--- src/rtl/rr_arb4_mux_if.sv ---
// Bundle of request, data and grant signals between the four requesters and rr_arb4_mux.
// Lock exists only when RR_ARB4_LOCK_EN is defined.

// Handshake: a requester raises Req[i] and keeps it high for as long as it wants the mux.
// Gnt[i] is the arbiter's acknowledgement. Mux_out is meaningful only in cycles where Out_valid is high.
// Dropping Req[i] releases the mux. There is no back-pressure on Mux_out.
interface rr_arb4_mux_if #(
   parameter int DATA_W = 8
);
   logic [3:0]        Req;
   logic [DATA_W-1:0] Data_a;
   logic [DATA_W-1:0] Data_b;
   logic [DATA_W-1:0] Data_c;
   logic [DATA_W-1:0] Data_d;
   logic [3:0]        Gnt;
   logic [1:0]        Sel;
   logic [DATA_W-1:0] Mux_out;
   logic              Out_valid;
   logic              State_dbg;
`ifdef RR_ARB4_LOCK_EN
   logic              Lock;

   modport master (
      output Req, Data_a, Data_b, Data_c, Data_d, Lock,
      input  Gnt, Sel, Mux_out, Out_valid, State_dbg
   );
   modport slave (
      input  Req, Data_a, Data_b, Data_c, Data_d, Lock,
      output Gnt, Sel, Mux_out, Out_valid, State_dbg
   );
`else
   modport master (
      output Req, Data_a, Data_b, Data_c, Data_d,
      input  Gnt, Sel, Mux_out, Out_valid, State_dbg
   );
   modport slave (
      input  Req, Data_a, Data_b, Data_c, Data_d,
      output Gnt, Sel, Mux_out, Out_valid, State_dbg
   );
`endif
endinterface

--- src/rtl/rr_arb4_mux.sv ---
// Four-way round-robin arbiter that drives the select of a registered 4:1 data mux.
// Optional RR_ARB4_LOCK_EN adds a Lock input that suppresses the forced release.
module rr_arb4_mux #(
   parameter int DATA_W   = 8,
   parameter int MAX_HOLD = 15
) (
   input  logic              Clk,
   input  logic              Rst_n,
   rr_arb4_mux_if.slave      bus
);

   typedef enum logic {
      IDLE  = 1'b0,
      GRANT = 1'b1
   } state_e;

   localparam logic [7:0] HOLD_LAST = 8'(MAX_HOLD - 1);

   state_e            state_q, state_d;
   logic [3:0]        gnt_q, gnt_d;
   logic [1:0]        sel_q, sel_d;
   logic [1:0]        ptr_q, ptr_d;
   logic [7:0]        hold_q, hold_d;
   logic [DATA_W-1:0] mux_out_q, mux_out_d;
   logic              out_valid_q, out_valid_d;

   logic [1:0]        win_idx;
   logic              win_found;
   logic [1:0]        cand;
   logic              others_pending;
   logic              lock_active;

`ifdef RR_ARB4_LOCK_EN
   assign lock_active = bus.Lock;
`else
   assign lock_active = 1'b0;
`endif

   // First requester at or after ptr, wrapping modulo 4.
   always_comb begin
      win_idx   = ptr_q;
      win_found = 1'b0;
      cand      = ptr_q;
      for (int i = 0; i < 4; i++) begin
         cand = ptr_q + 2'(i);
         if (!win_found && bus.Req[cand]) begin
            win_idx   = cand;
            win_found = 1'b1;
         end
      end
   end

   assign others_pending = |(bus.Req & ~(4'b0001 << sel_q));

   always_comb begin
      state_d = state_q;
      gnt_d   = gnt_q;
      sel_d   = sel_q;
      ptr_d   = ptr_q;
      hold_d  = hold_q;

      case (state_q)
         IDLE: begin
            gnt_d = 4'b0000;
            if (win_found) begin
               gnt_d   = 4'b0001 << win_idx;
               sel_d   = win_idx;
               hold_d  = 8'd0;
               state_d = GRANT;
            end
         end
         GRANT: begin
            if (!bus.Req[sel_q] ||
                (others_pending && (hold_q == HOLD_LAST) && !lock_active)) begin
               gnt_d   = 4'b0000;
               ptr_d   = sel_q + 2'd1;
               state_d = IDLE;
            end else if (hold_q != HOLD_LAST) begin
               hold_d = hold_q + 8'd1;
            end
         end
         default: begin
            state_d = IDLE;
            gnt_d   = 4'b0000;
         end
      endcase
   end

   // Data path follows the registered select, so it lags the grant by one cycle.
   always_comb begin
      case (sel_q)
         2'd0:    mux_out_d = bus.Data_a;
         2'd1:    mux_out_d = bus.Data_b;
         2'd2:    mux_out_d = bus.Data_c;
         default: mux_out_d = bus.Data_d;
      endcase
      out_valid_d = (state_q == GRANT) && bus.Req[sel_q];
   end

   always_ff @(posedge Clk or negedge Rst_n) begin
      if (!Rst_n) begin
         state_q     <= IDLE;
         gnt_q       <= 4'b0000;
         sel_q       <= 2'd0;
         ptr_q       <= 2'd0;
         hold_q      <= 8'd0;
         mux_out_q   <= '0;
         out_valid_q <= 1'b0;
      end else begin
         state_q     <= state_d;
         gnt_q       <= gnt_d;
         sel_q       <= sel_d;
         ptr_q       <= ptr_d;
         hold_q      <= hold_d;
         mux_out_q   <= mux_out_d;
         out_valid_q <= out_valid_d;
      end
   end

   assign bus.Gnt       = gnt_q;
   assign bus.Sel       = sel_q;
   assign bus.Mux_out   = mux_out_q;
   assign bus.Out_valid = out_valid_q;
   assign bus.State_dbg = state_q;

endmodule

--- src/flat_wrapper.sv ---
// flat-port wrapper written by rule: the top's interface ports become plain ports
module rr_arb4_mux_flat 
#(
   parameter int DATA_W   = 8,
   parameter int MAX_HOLD = 15
)
  (Clk, Rst_n, bus_Req, bus_Data_a, bus_Data_b, bus_Data_c, bus_Data_d, bus_Gnt, bus_Sel, bus_Mux_out, bus_Out_valid, bus_State_dbg);
  rr_arb4_mux_if #(.DATA_W(DATA_W)) bus_i ();
  input  logic Clk;
  input  logic Rst_n;
  input wire logic [$bits(bus_i.Req)-1:0] bus_Req;
  input wire logic [$bits(bus_i.Data_a)-1:0] bus_Data_a;
  input wire logic [$bits(bus_i.Data_b)-1:0] bus_Data_b;
  input wire logic [$bits(bus_i.Data_c)-1:0] bus_Data_c;
  input wire logic [$bits(bus_i.Data_d)-1:0] bus_Data_d;
  output wire logic [$bits(bus_i.Gnt)-1:0] bus_Gnt;
  output wire logic [$bits(bus_i.Sel)-1:0] bus_Sel;
  output wire logic [$bits(bus_i.Mux_out)-1:0] bus_Mux_out;
  output wire logic [$bits(bus_i.Out_valid)-1:0] bus_Out_valid;
  output wire logic [$bits(bus_i.State_dbg)-1:0] bus_State_dbg;
  assign bus_i.Req = bus_Req;
  assign bus_i.Data_a = bus_Data_a;
  assign bus_i.Data_b = bus_Data_b;
  assign bus_i.Data_c = bus_Data_c;
  assign bus_i.Data_d = bus_Data_d;
  assign bus_Gnt = bus_i.Gnt;
  assign bus_Sel = bus_i.Sel;
  assign bus_Mux_out = bus_i.Mux_out;
  assign bus_Out_valid = bus_i.Out_valid;
  assign bus_State_dbg = bus_i.State_dbg;
  rr_arb4_mux #(.DATA_W(DATA_W), .MAX_HOLD(MAX_HOLD)) u_core (.Clk(Clk), .Rst_n(Rst_n), .bus(bus_i));
endmodule
--- config.mk ---
export PLATFORM = ihp-sg13g2
export DESIGN_NAME = rr_arb4_mux_flat
export DESIGN_NICKNAME = d
export VERILOG_FILES = /design/src/rtl/rr_arb4_mux_if.sv /design/src/rtl/rr_arb4_mux.sv /design/src/flat_wrapper.sv
export SDC_FILE = /design/constraint.sdc
export NUM_CORES = 1
export LEC_CHECK = 0
export BUFFER_PORTS_ARGS = -buffer_cell sg13g2_buf_2
export CAP_MARGIN = 30
export CORE_MARGIN = 18
export CORE_UTILIZATION = 54
export CTS_CLUSTER_DIAMETER = 80
export DETAILED_ROUTE_END_ITERATION = 8
export GPL_ROUTABILITY_DRIVEN = 0
export GPL_TIMING_DRIVEN = 0
export PLACE_DENSITY = 0.84
export SLEW_MARGIN = 15
export SYNTH_ARGS = -nofsm -noshare
export SYNTH_HDL_FRONTEND = slang
export SYNTH_SLANG_ARGS = --single-unit
export TNS_END_PERCENT = 30
--- constraint.sdc ---
create_clock -name Clk -period 2.5 [get_ports Clk]
set_clock_uncertainty 0.2 [all_clocks]
set_input_delay 0.25 -clock Clk [delete_from_list [all_inputs] [get_ports Clk]]
set_output_delay 0.25 -clock Clk [all_outputs]
set_load 0.1 [all_outputs]
==> qor.csv, run 1 <==
stage,metric,value,unit
power_and_ir_drop,total power,1.93,mW
critical_path,r2r startpoint,u_core.hold_q[1],
clock_network,CTS max path bufs,2,
grt,Overflow after GRT,0,
clock_network,# H-tree levels,2,
critical_path,crit path kind,register to register,
route,Routed Antenna Nets,0,
grt,GRT Resource Usage Total,7.15,%
clock_network,Root Buffer,buf_2,
critical_path,CP endpoint kind,register,
timing,unrepaired setup endpoints after global routing,false,
synthesis,Unique masters post-synth,28,
route,Metal2 WL,2720,um
min_path,Hold Path Class,input pin to register,
die,Rows,17,
power_and_ir_drop,PD cells,633,nW/um^2
timing,Final TNS setup,0,ns
min_path,Hold Startpoint,bus_Data_b[0],
clock_network,Num CTS Buffers,5,
route,Metal4 Routed Length,91,um
die,Well-Tap Cells,0,
grt,vias in the first global route,1207,
die,die width,103,um
timing,Final min period,1.55,ns
timing,max-slew violations,0,
synthesis,"Warnings, synthesis",1,
run,max-cap viol count,0,
timing,worst-margin pin slew,0.356,ns
route,wire length per cell,27.7,um
synthesis,Syn Std Cell Area,2450,sq um
route,1st-iter DRT viols,53,
critical_path,Arrival @ worst endpoint,1.46,ns
route,total length of routed wires,5130,um
place,Port Buf Inserts,53,
synthesis,post-synthesis sequential area ratio,52.0,%
synthesis,syn nets,156,
timing,relative max-transition margin,85.8,%
die,effective utilization at floorplan,57.2,%
cells_and_area,"most common cell after layout, fill and taps aside",buf_2,
place,Placed Cells,178,
grt,largest net degree at the start of global routing,9,
place,post-place setup slack,0.980,ns
clock_network,clock-pin transition on the worst setup and hold timing paths,0.08,ns
critical_path,required time worst endpoint,2.41,ns
die,Core Region,4290,sq um
cells_and_area,Area Growth Syn to Fin,24.0,%
power_and_ir_drop,maximum resistive drop on vdd,4.60,mV
clock_network,total setup buffers inserted after CTS,0,
timing,setup violators final,0,
cells_and_area,most frequent cells in the layout,"59 x buf_2, 26 x dfrbpq_1, 11 x buf_1",
timing,f_max,646,MHz
cells_and_area,n_diodes,0,
timing,final hold vios,0,
clock_network,Post-CTS Hold Fix Bufs,0,
clock_network,Sink Count,26,
critical_path,Worst setup SP type,register,
critical_path,crit path max fanout,6,
timing,Final period util,62.0,%
clock_network,worst skew pair latency,0.22,ns
route,total number of vias,1110,
die,die area,10700,sq um
critical_path,Critical Path Source,u_core.hold_q[1],
route,Pre-antenna DRT Iters,4,
grt,initial antenna violation count,0,
route,routed vias/inst,6.00,
place,hpwl dp,4220,um
synthesis,Syn Area/Cell,20.8,sq um
route,WL Metal3,2320,um
clock_network,TritonCTS clock tree,built,
route,# DRC,0,
grt,global-route wire length before repair,8100,um
cells_and_area,fin cells,185,
synthesis,"FF+latch count, synth",26,
die,Vert. Die Dim,103,um
die,io pins,54,
synthesis,Synth Instances,118,
clock_network,Resize count post-CTS,0,
timing,Hold Slack,0.0768,ns
timing,max-fanout violation count,0,
timing,final worst slack,0.951,ns
power_and_ir_drop,Leak,98.1,nW
cells_and_area,share of post-route cells with drive strength above 1,33.5,%
status,status,"complete, no violations",
cells_and_area,post-layout net count,223,
==> flip-flops by register name, summed over array words and instances, names as in the netlist <==
| name | count |
|---|---|
| u_core.ptr_q | 2 |
| u_core.bus.Mux_out | 8 |
| u_core.bus.Sel | 2 |
| u_core.hold_q | 8 |
| u_core.bus.State_dbg | 1 |
| u_core.bus.Gnt | 4 |
| u_core.bus.Out_valid | 1 |
==> report_power, final <==
part | total (mW) | internal [mW] | switching [mW]
registers | 0.833 | 0.771 | 0.0615
clock network | 0.127 | 0.0426 | 0.0844
logic | 0.965 | 0.321 | 0.644
total | 1.93 | 1.14 | 0.790
==> final timing paths <==
check	end	slack, ns	cells past startpoint
hold reg to reg	u_core.bus.Gnt[2]	0.10	2
min in group asynchronous	u_core.hold_q[7]	0.20	2
max in group asynchronous	u_core.hold_q[0]	1.60	3
hold / removal	u_core.bus.Mux_out[0]	0.08	2
setup reg to reg	u_core.ptr_q[0]	0.95	5
setup / recovery	u_core.ptr_q[0]	0.95	5
==> cells by family after synthesis <==
| logic type | after synthesis | synth area share, % |
|---|---|---|
| buffers and inverters | 13 | 3.33 |
| xor gates and xnor gates | 7 | 4.15 |
| AOI/OAI and AO/OA | 14 | 5.92 |
| muxes | 13 | 17.0 |
| and+or+nand+nor | 45 | 17.7 |
| DFF | 26 | 52.0 |
==> per-stage QoR <==
stage | area, sq um | util, %
CTS | 3040 | 70.9
global route | 3040 | 70.9
detailed placement | 2980 | 69.6
finish | 3040 | 70.9
global placement | 2930 | 68.4
floorplan | 2450 | -
==> metal layers <==
layer / GRT usage (%) / vias up / part of all wire [%]
Metal3: 10.8 / 28 / 45
Metal1: - / 587 / -
Metal5: 0 / - / 0
Metal4: 0.0459 / 0 / 1.8
Metal2: 18.8 / 495 / 53
==> worst max-delay path, cell delays in order (launching register included) <==
cell      delay [ns]
dfrbpq_1        0.23
and3_2          0.18
and3_1          0.15
nand4_1         0.33
a21oi_2         0.18
mux2_1          0.19
==> cell type report <==
cell class,count,area (sq um)
Sequential cell,26,1270
Fill cell,192,1250
Multi-Input combinational cell,79,1100
Timing Repair Buffer,60,532
Clock buffer,5,45.4
Inverter,8,43.5
Buffer,5,38.1
Clock inverter,2,10.9
==> cells in the mapped netlist <==
| master | instances | area share, % |
|---|---|---|
| a22oi_1 | 1 | 0.44 |
| a21oi_1 | 2 | 0.74 |
| and3_1 | 2 | 1.0 |
| nor3_1 | 2 | 0.74 |
| and2_1 | 2 | 0.74 |
| and3_2 | 1 | 0.52 |
| nand3_1 | 8 | 3.0 |
| dfrbpq_1 | 26 | 52 |
| xnor2_1 | 1 | 0.59 |
| xor2_1 | 6 | 3.6 |
| nand3b_1 | 2 | 1.0 |
| buf_1 | 4 | 1.2 |
| and4_1 | 1 | 0.59 |
| inv_1 | 8 | 1.8 |
| o21ai_1 | 7 | 2.6 |
| nor2b_1 | 2 | 0.74 |
| mux2_1 | 4 | 3.0 |
| nand4_1 | 3 | 1.3 |
| or4_1 | 1 | 0.59 |
| mux4_1 | 9 | 14 |
| nor2_1 | 9 | 2.7 |
| nor4_2 | 1 | 0.89 |
| a21o_1 | 3 | 1.6 |
| or3_1 | 1 | 0.52 |
| nand2_1 | 5 | 1.5 |
| a21oi_2 | 1 | 0.59 |
| nand2b_1 | 5 | 1.9 |
| buf_2 | 1 | 0.37 |
Note: power is estimated with default switching activity, not from simulation.
==> run 2: changes to the inputs <==
Settings changed: CORE_UTILIZATION 54 to 45, PLACE_DENSITY 0.84 to 0.75.
Clock period 2.5 ns to 1.3 ns, I/O delays scaled along.
==> run 2 against run 1 <==
Net effect:
- first-iteration DRC count is 110% higher
- combinational power grew 100%
- critical path depth up 1
- total power rose by 100%
- the flow now finishes with violations (negative setup slack)
- non-clock buffer count grew 39
- worst setup slack worse by 0.96 ns
- global-route usage rose by 0.49 points
- wire length rose by 29%
- critical endpoint is now u_core.hold_q[7]
- sequential share of layout area down 7.0 points
==> qor.csv, run 2 (synthesis results as in run 1) <==
stage,metric,value,unit,change
timing,worst-margin pin slew,0.228,ns,was 0.356 ns
status,violated checks,negative setup slack,,
timing,Final min period,1.31,ns,was 1.55 ns
grt,GRT Resource Usage Total,7.64,%,was 7.15%
cells_and_area,Finished Cell Area,3690,sq um,was 3040 sq um
power_and_ir_drop,register share of total power,41.5,%,was 43.3%
grt,initial antenna violation count,0,,unchanged
run,max-cap viol count,0,,unchanged
die,Well-Tap Cells,0,,unchanged
power_and_ir_drop,Leak,134,nW,was 98.1 nW
route,1st-iter DRT viols,111,,was 53
power_and_ir_drop,Int Power,2.35,mW,was 1.14 mW
cells_and_area,share of post-route cells with drive strength above 1,32.9,%,was 33.5%
clock_network,Root Buffer,buf_4,,was buf_2
route,total number of vias,1346,,was 1110
cells_and_area,n_diodes,0,,unchanged
timing,relative max-transition margin,90.9,%,was 85.8%
timing,unrepaired setup endpoints after global routing,true,,was false
timing,final worst slack,-0.00771,ns,was 0.951 ns
timing,Final period util,101,%,was 62.0%
die,die width,110,um,was 103 um
critical_path,Worst setup SP type,register,,unchanged
cells_and_area,Filler cells,225,,was 192
route,wire length per cell,29.5,um,was 27.7 um
clock_network,CTS max path bufs,2,,unchanged
route,Pre-antenna DRT Iters,4,,unchanged
die,Rows,19,,was 17
timing,final hold vios,0,,unchanged
critical_path,slowest CP cell,mux4_1,,was nand4_1
power_and_ir_drop,total power,3.91,mW,was 1.93 mW
critical_path,"Critical Path, Cell by Cell","mux4_1, and3_1, buf_8, nand4_1, xor2_1, nor2_1",,"was and3_2, and3_1, nand4_1, a21oi_2, mux2_1"
clock_network,clock-pin transition on the worst setup and hold timing paths,0.05,ns,was 0.08 ns
cells_and_area,post-layout net count,262,,was 223
grt,global-route wire length before repair,9850,um,was 8100 um
power_and_ir_drop,maximum resistive drop on vdd,7.36,mV,was 4.60 mV
power_and_ir_drop,Switching Power,1.56,mW,was 790 uW
timing,max-slew violations,0,,unchanged
critical_path,Worst R2R Path Depth,6,,was 5
die,effective utilization at floorplan,46.5,%,was 57.2%
clock_network,worst skew pair latency,0.19,ns,was 0.22 ns
grt,largest net degree at the start of global routing,9,,unchanged
grt,Overflow after GRT,0,,unchanged
die,Vert. Die Dim,110,um,was 103 um
critical_path,crit path max fanout,7,,was 6
critical_path,r2r setup slk,-0.008,ns,was 0.95 ns
timing,f_max,765,MHz,was 646 MHz
cells_and_area,Area Growth Syn to Fin,50.3,%,was 24.0%
route,# DRC,0,,unchanged
power_and_ir_drop,switching share of total power,39.8,%,was 41.0%
route,total length of routed wires,6630,um,was 5130 um
die,Core Region,5270,sq um,was 4290 sq um
critical_path,r2r startpoint,u_core.bus.Sel[0],,was u_core.hold_q[1]
timing,Final TNS setup,-0.00771,ns,was 0 ns
timing,setup violators final,1,,was 0
clock_network,# H-tree levels,2,,unchanged
clock_network,Sink Count,26,,unchanged
power_and_ir_drop,share of total power in the clock network,8.3,%,was 6.6%
power_and_ir_drop,PD cells,1060,nW/um^2,was 633 nW/um^2
cells_and_area,most frequent cells in the layout,"57 x buf_2, 32 x dlygate4sd3_1, 19 x dfrbpq_1",,"was 59 x buf_2, 26 x dfrbpq_1, 11 x buf_1"
status,status,"complete, but fails checks",,"was complete, no violations"
grt,vias in the first global route,1349,,was 1207
critical_path,crit path kind,register to register,,unchanged
critical_path,Arrival @ worst endpoint,1.18,ns,was 1.46 ns
critical_path,CP endpoint kind,register,,unchanged
place,Post-DP Area,3000,sq um,was 2980 sq um
place,Port Buf Inserts,53,,unchanged
min_path,Hold Path Class,input pin to async pin,,was input pin to register
die,die area,12100,sq um,was 10700 sq um
critical_path,"slowest stage delay, CP",0.24,ns,was 0.33 ns
critical_path,required time worst endpoint,1.17,ns,was 2.41 ns
cells_and_area,fin cells,225,,was 185
route,routed vias/inst,5.98,,was 6.00
clock_network,Num CTS Buffers,5,,unchanged
place,Placed Cells,178,,unchanged
power_and_ir_drop,Comb pwr share,50.2,%,was 50.1%
critical_path,r2r endpoint,u_core.hold_q[7],,was u_core.ptr_q[0]
clock_network,TritonCTS clock tree,built,,unchanged
timing,max-fanout violation count,0,,unchanged
place,hpwl dp,4210,um,was 4220 um
cells_and_area,Finished Core Util,69.9,%,was 70.9%
cells_and_area,"most common cell after layout, fill and taps aside",buf_2,,unchanged
route,Routed Antenna Nets,0,,unchanged
die,io pins,54,,unchanged
-- run 2: cell count changes in the layout (fill, tap and decap cells not counted), sizes merged --
cell	change
dlygate4sd3	+32
buf	+8
-- run 2: routing by layer --
| metal | vias to the layer above | routed length, um | GRT usage [%] |
|---|---|---|---|
| Metal1 | 665 | - | - |
| Metal2 | 614 | 3540 | 20.3 |
| Metal3 | 67 | 2760 | 11.3 |
| Metal4 | 0 | 337 | 0.241 |
| Metal5 | - | 0 | 0 |
-- run 2: area by class of cell --
class	instances	area, sq um	area share, %
inverters	8	43.5	1.18
clock buffers	6	79.8	2.17
clock inverters	2	10.9	0.295
multi-input cells	79	1100	29.8
repair buffers	99	1110	30.2
plain buffers	5	52.6	1.43
flip-flops and latches	26	1290	34.9
-- run 2: stage by stage --
| stage | hold WS, ns | setup WS (ns) |
|---|---|---|
| after floorplan | 0.0270 | -0.0932 |
| after global placement | 0.0757 | -0.168 |
| after detailed placement | 0.0864 | -0.223 |
| after CTS | 0.00352 | 0.00303 |
| after global routing | 0.101 | -0.0704 |
| final | 0.0908 | -0.00771 |
-- run 2: worst max path at each step --
stage	startpoint	to	slack [ns]
6_report	u_core.bus.Sel[0]	u_core.hold_q[7]	-0.008
3_5_place_dp	u_core.hold_q[1]	u_core.ptr_q[1]	-0.22
4_1_cts	u_core.bus.Sel[0]	u_core.ptr_q[1]	0.003
3_3_place_gp	u_core.hold_q[1]	u_core.ptr_q[0]	-0.17
5_1_grt	u_core.hold_q[7]	u_core.ptr_q[1]	-0.07
2_1_floorplan	u_core.bus.Sel[0]	u_core.ptr_q[1]	-0.09
-- run 2: power groups by stage --
stage | clock network [mW] | registers [mW] | logic [mW]
4_1_cts | 0.332 | 1.62 | 1.94
3_3_place_gp | 0 | 1.62 | 1.82
6_report | 0.325 | 1.62 | 1.96
3_5_place_dp | 0 | 1.63 | 1.88
5_1_grt | 0.363 | 1.65 | 2.06
2_1_floorplan | 0 | 2.43 | 0.677
-- run 2: what timing repair did --
action / CTS / global route
setup buffers: 4 / 3
resized for setup: 2 / 7
endpoints found under the hold margin: 8 / 1
setup endpoints to repair: 9 / 17
pin swaps: 4 / 8
hold buffers: 31 / 1
-- run 2: worst max-delay path, delay by kind of cell (launching register included) --
family,cells,cell delay [ns]
AND/OR/NAND/NOR,3,0.31
multiplexers,1,0.24
buffers and inverters,1,0.09
flip-flops,1,0.22
XOR/XNOR,1,0.12
==> run 3: changes to the inputs <==
Settings changed: SKIP_CTS_REPAIR_TIMING from default to 1, SLEW_MARGIN 15 to 25.
==> run 3 against run 2 <==
Net effect:
- the run still ends with negative setup slack unresolved
- die area unchanged
- clock-buffer cell count unchanged
- sequential share of layout area increased by 0.12 points
==> qor.csv, run 3 (synthesis results as in run 1) <==
stage,metric,value,unit,change
grt,GRT Resource Usage Total,6.24,%,was 7.64%
grt,global-route wire length before repair,8080,um,was 9850 um
grt,vias in the first global route,1184,,was 1349
die,die area,12100,sq um,unchanged
die,die width,110,um,unchanged
critical_path,r2r startpoint,u_core.bus.Sel[0],,unchanged
power_and_ir_drop,Leak,134,nW,about the same
timing,unrepaired setup endpoints after global routing,true,,unchanged
timing,Final min period,1.31,ns,about the same
critical_path,Arrival @ worst endpoint,1.19,ns,was 1.18 ns
critical_path,required time worst endpoint,1.17,ns,about the same
timing,final hold vios,0,,unchanged
cells_and_area,post-layout net count,260,,was 262
timing,max-fanout violation count,0,,unchanged
critical_path,Critical Path Source,u_core.bus.Sel[0],,unchanged
clock_network,CTS max path bufs,2,,unchanged
cells_and_area,share of post-route cells with drive strength above 1,32.3,%,was 32.9%
timing,final worst slack,-0.0137,ns,was -0.00771 ns
route,Pre-antenna DRT Iters,4,,unchanged
route,1st-iter DRT viols,84,,was 111
power_and_ir_drop,maximum resistive drop on vdd,16.1,mV,was 7.36 mV
clock_network,worst skew pair latency,0.19,ns,about the same
critical_path,Worst setup SP type,register,,unchanged
power_and_ir_drop,PD cells,1060,nW/um^2,about the same
clock_network,Num CTS Buffers,5,,unchanged
timing,setup violators final,1,,unchanged
clock_network,clock-pin transition on the worst setup and hold timing paths,0.05,ns,about the same
die,effective utilization at floorplan,46.5,%,unchanged
clock_network,Root Buffer,buf_4,,unchanged
place,Post-DP Area,3000,sq um,unchanged
clock_network,# H-tree levels,2,,unchanged
critical_path,crit path max fanout,7,,unchanged
grt,Overflow after GRT,0,,unchanged
clock_network,TritonCTS clock tree,built,,unchanged
die,Well-Tap Cells,0,,unchanged
place,Port Buf Inserts,53,,unchanged
run,max-cap viol count,0,,unchanged
timing,relative max-transition margin,90.6,%,was 90.9%
route,Routed Antenna Nets,0,,unchanged
place,Placed Cells,178,,unchanged
route,total length of routed wires,6550,um,was 6630 um
status,status,"complete, but fails checks",,unchanged
timing,f_max,761,MHz,was 765 MHz
cells_and_area,Finished Cell Area,3670,sq um,was 3690 sq um
die,Core Region,5270,sq um,unchanged
min_path,Hold Path Class,input pin to async pin,,unchanged
route,# DRC,0,,unchanged
place,hpwl dp,4210,um,unchanged
die,Vert. Die Dim,110,um,unchanged
die,Rows,19,,unchanged
grt,initial antenna violation count,0,,unchanged
route,total number of vias,1310,,was 1346
cells_and_area,Area Growth Syn to Fin,49.6,%,was 50.3%
timing,max-slew violations,0,,unchanged
power_and_ir_drop,total power,3.89,mW,was 3.91 mW
cells_and_area,n_diodes,0,,unchanged
status,violated checks,negative setup slack,,unchanged
route,wire length per cell,29.4,um,was 29.5 um
cells_and_area,"most common cell after layout, fill and taps aside",buf_2,,unchanged
critical_path,crit path kind,register to register,,unchanged
cells_and_area,Finished Core Util,69.5,%,was 69.9%
route,routed vias/inst,5.87,,was 5.98
grt,largest net degree at the start of global routing,9,,unchanged
critical_path,CP endpoint kind,register,,unchanged
cells_and_area,fin cells,223,,was 225
timing,worst-margin pin slew,0.235,ns,was 0.228 ns
die,io pins,54,,unchanged
cells_and_area,Filler cells,227,,was 225
timing,Final period util,101,%,about the same
cells_and_area,most frequent cells in the layout,"56 x buf_2, 32 x dlygate4sd3_1, 20 x dfrbpq_1",,"was 57 x buf_2, 32 x dlygate4sd3_1, 19 x dfrbpq_1"
clock_network,Sink Count,26,,unchanged
[run 3: worst max-delay path: stages (launching register included)]
cell and delay [ns]:
dfrbpq_2 0.22, mux4_1 0.25, and3_1 0.15, buf_8 0.09, nand4_1 0.11, xor2_1 0.12
nor2_1 0.06
[run 3: per-stage QoR]
step	hold WS, ns	setup slack [ns]	setup TNS [ns]
3_3_place_gp	0.0757	-0.168	-0.369
6_report	0.0873	-0.0137	-0.0137
5_1_grt	0.101	-0.104	-0.741
4_1_cts	-0.0228	-0.245	-0.884
3_5_place_dp	0.0864	-0.223	-0.735
2_1_floorplan	0.0270	-0.0932	-0.565
[run 3: final cells by class]
type,instances,area [sq um],share of cell area (%)
sequential,26,1280,35.0
multi-input combinational,79,1100,30.0
timing repair buffer,97,1100,29.9
clock buffer,6,79.8,2.18
buffer,5,52.6,1.43
inverter,8,43.5,1.19
clock inverter,2,10.9,0.297
[run 3: worst paths after layout]
check | end | slack (ns) | cells after the start
setup / recovery | u_core.hold_q[7] | -0.01 | 6
hold / removal | u_core.hold_q[7] | 0.09 | 2
setup reg to reg | u_core.hold_q[7] | -0.01 | 6
hold reg to reg | u_core.bus.Gnt[2] | 0.10 | 2
max in group asynchronous | u_core.hold_q[0] | 0.51 | 3
min in group Clk | u_core.bus.Gnt[2] | 0.10 | 2
[run 3: metal layers]
| layer | global-route usage (%) | up-vias | wire, um |
|---|---|---|---|
| Metal5 | 0 | - | 0 |
| Metal4 | 0.441 | 0 | 357 |
| Metal3 | 9.91 | 54 | 2720 |
| Metal2 | 15.4 | 595 | 3480 |
| Metal1 | - | 661 | - |
[run 3: power by group]
part	internal (mW)	switching (mW)	total, mW
Combinational	0.688	1.26	1.95
Clock	0.155	0.170	0.325
Sequential	1.50	0.122	1.62
Total	2.34	1.55	3.89
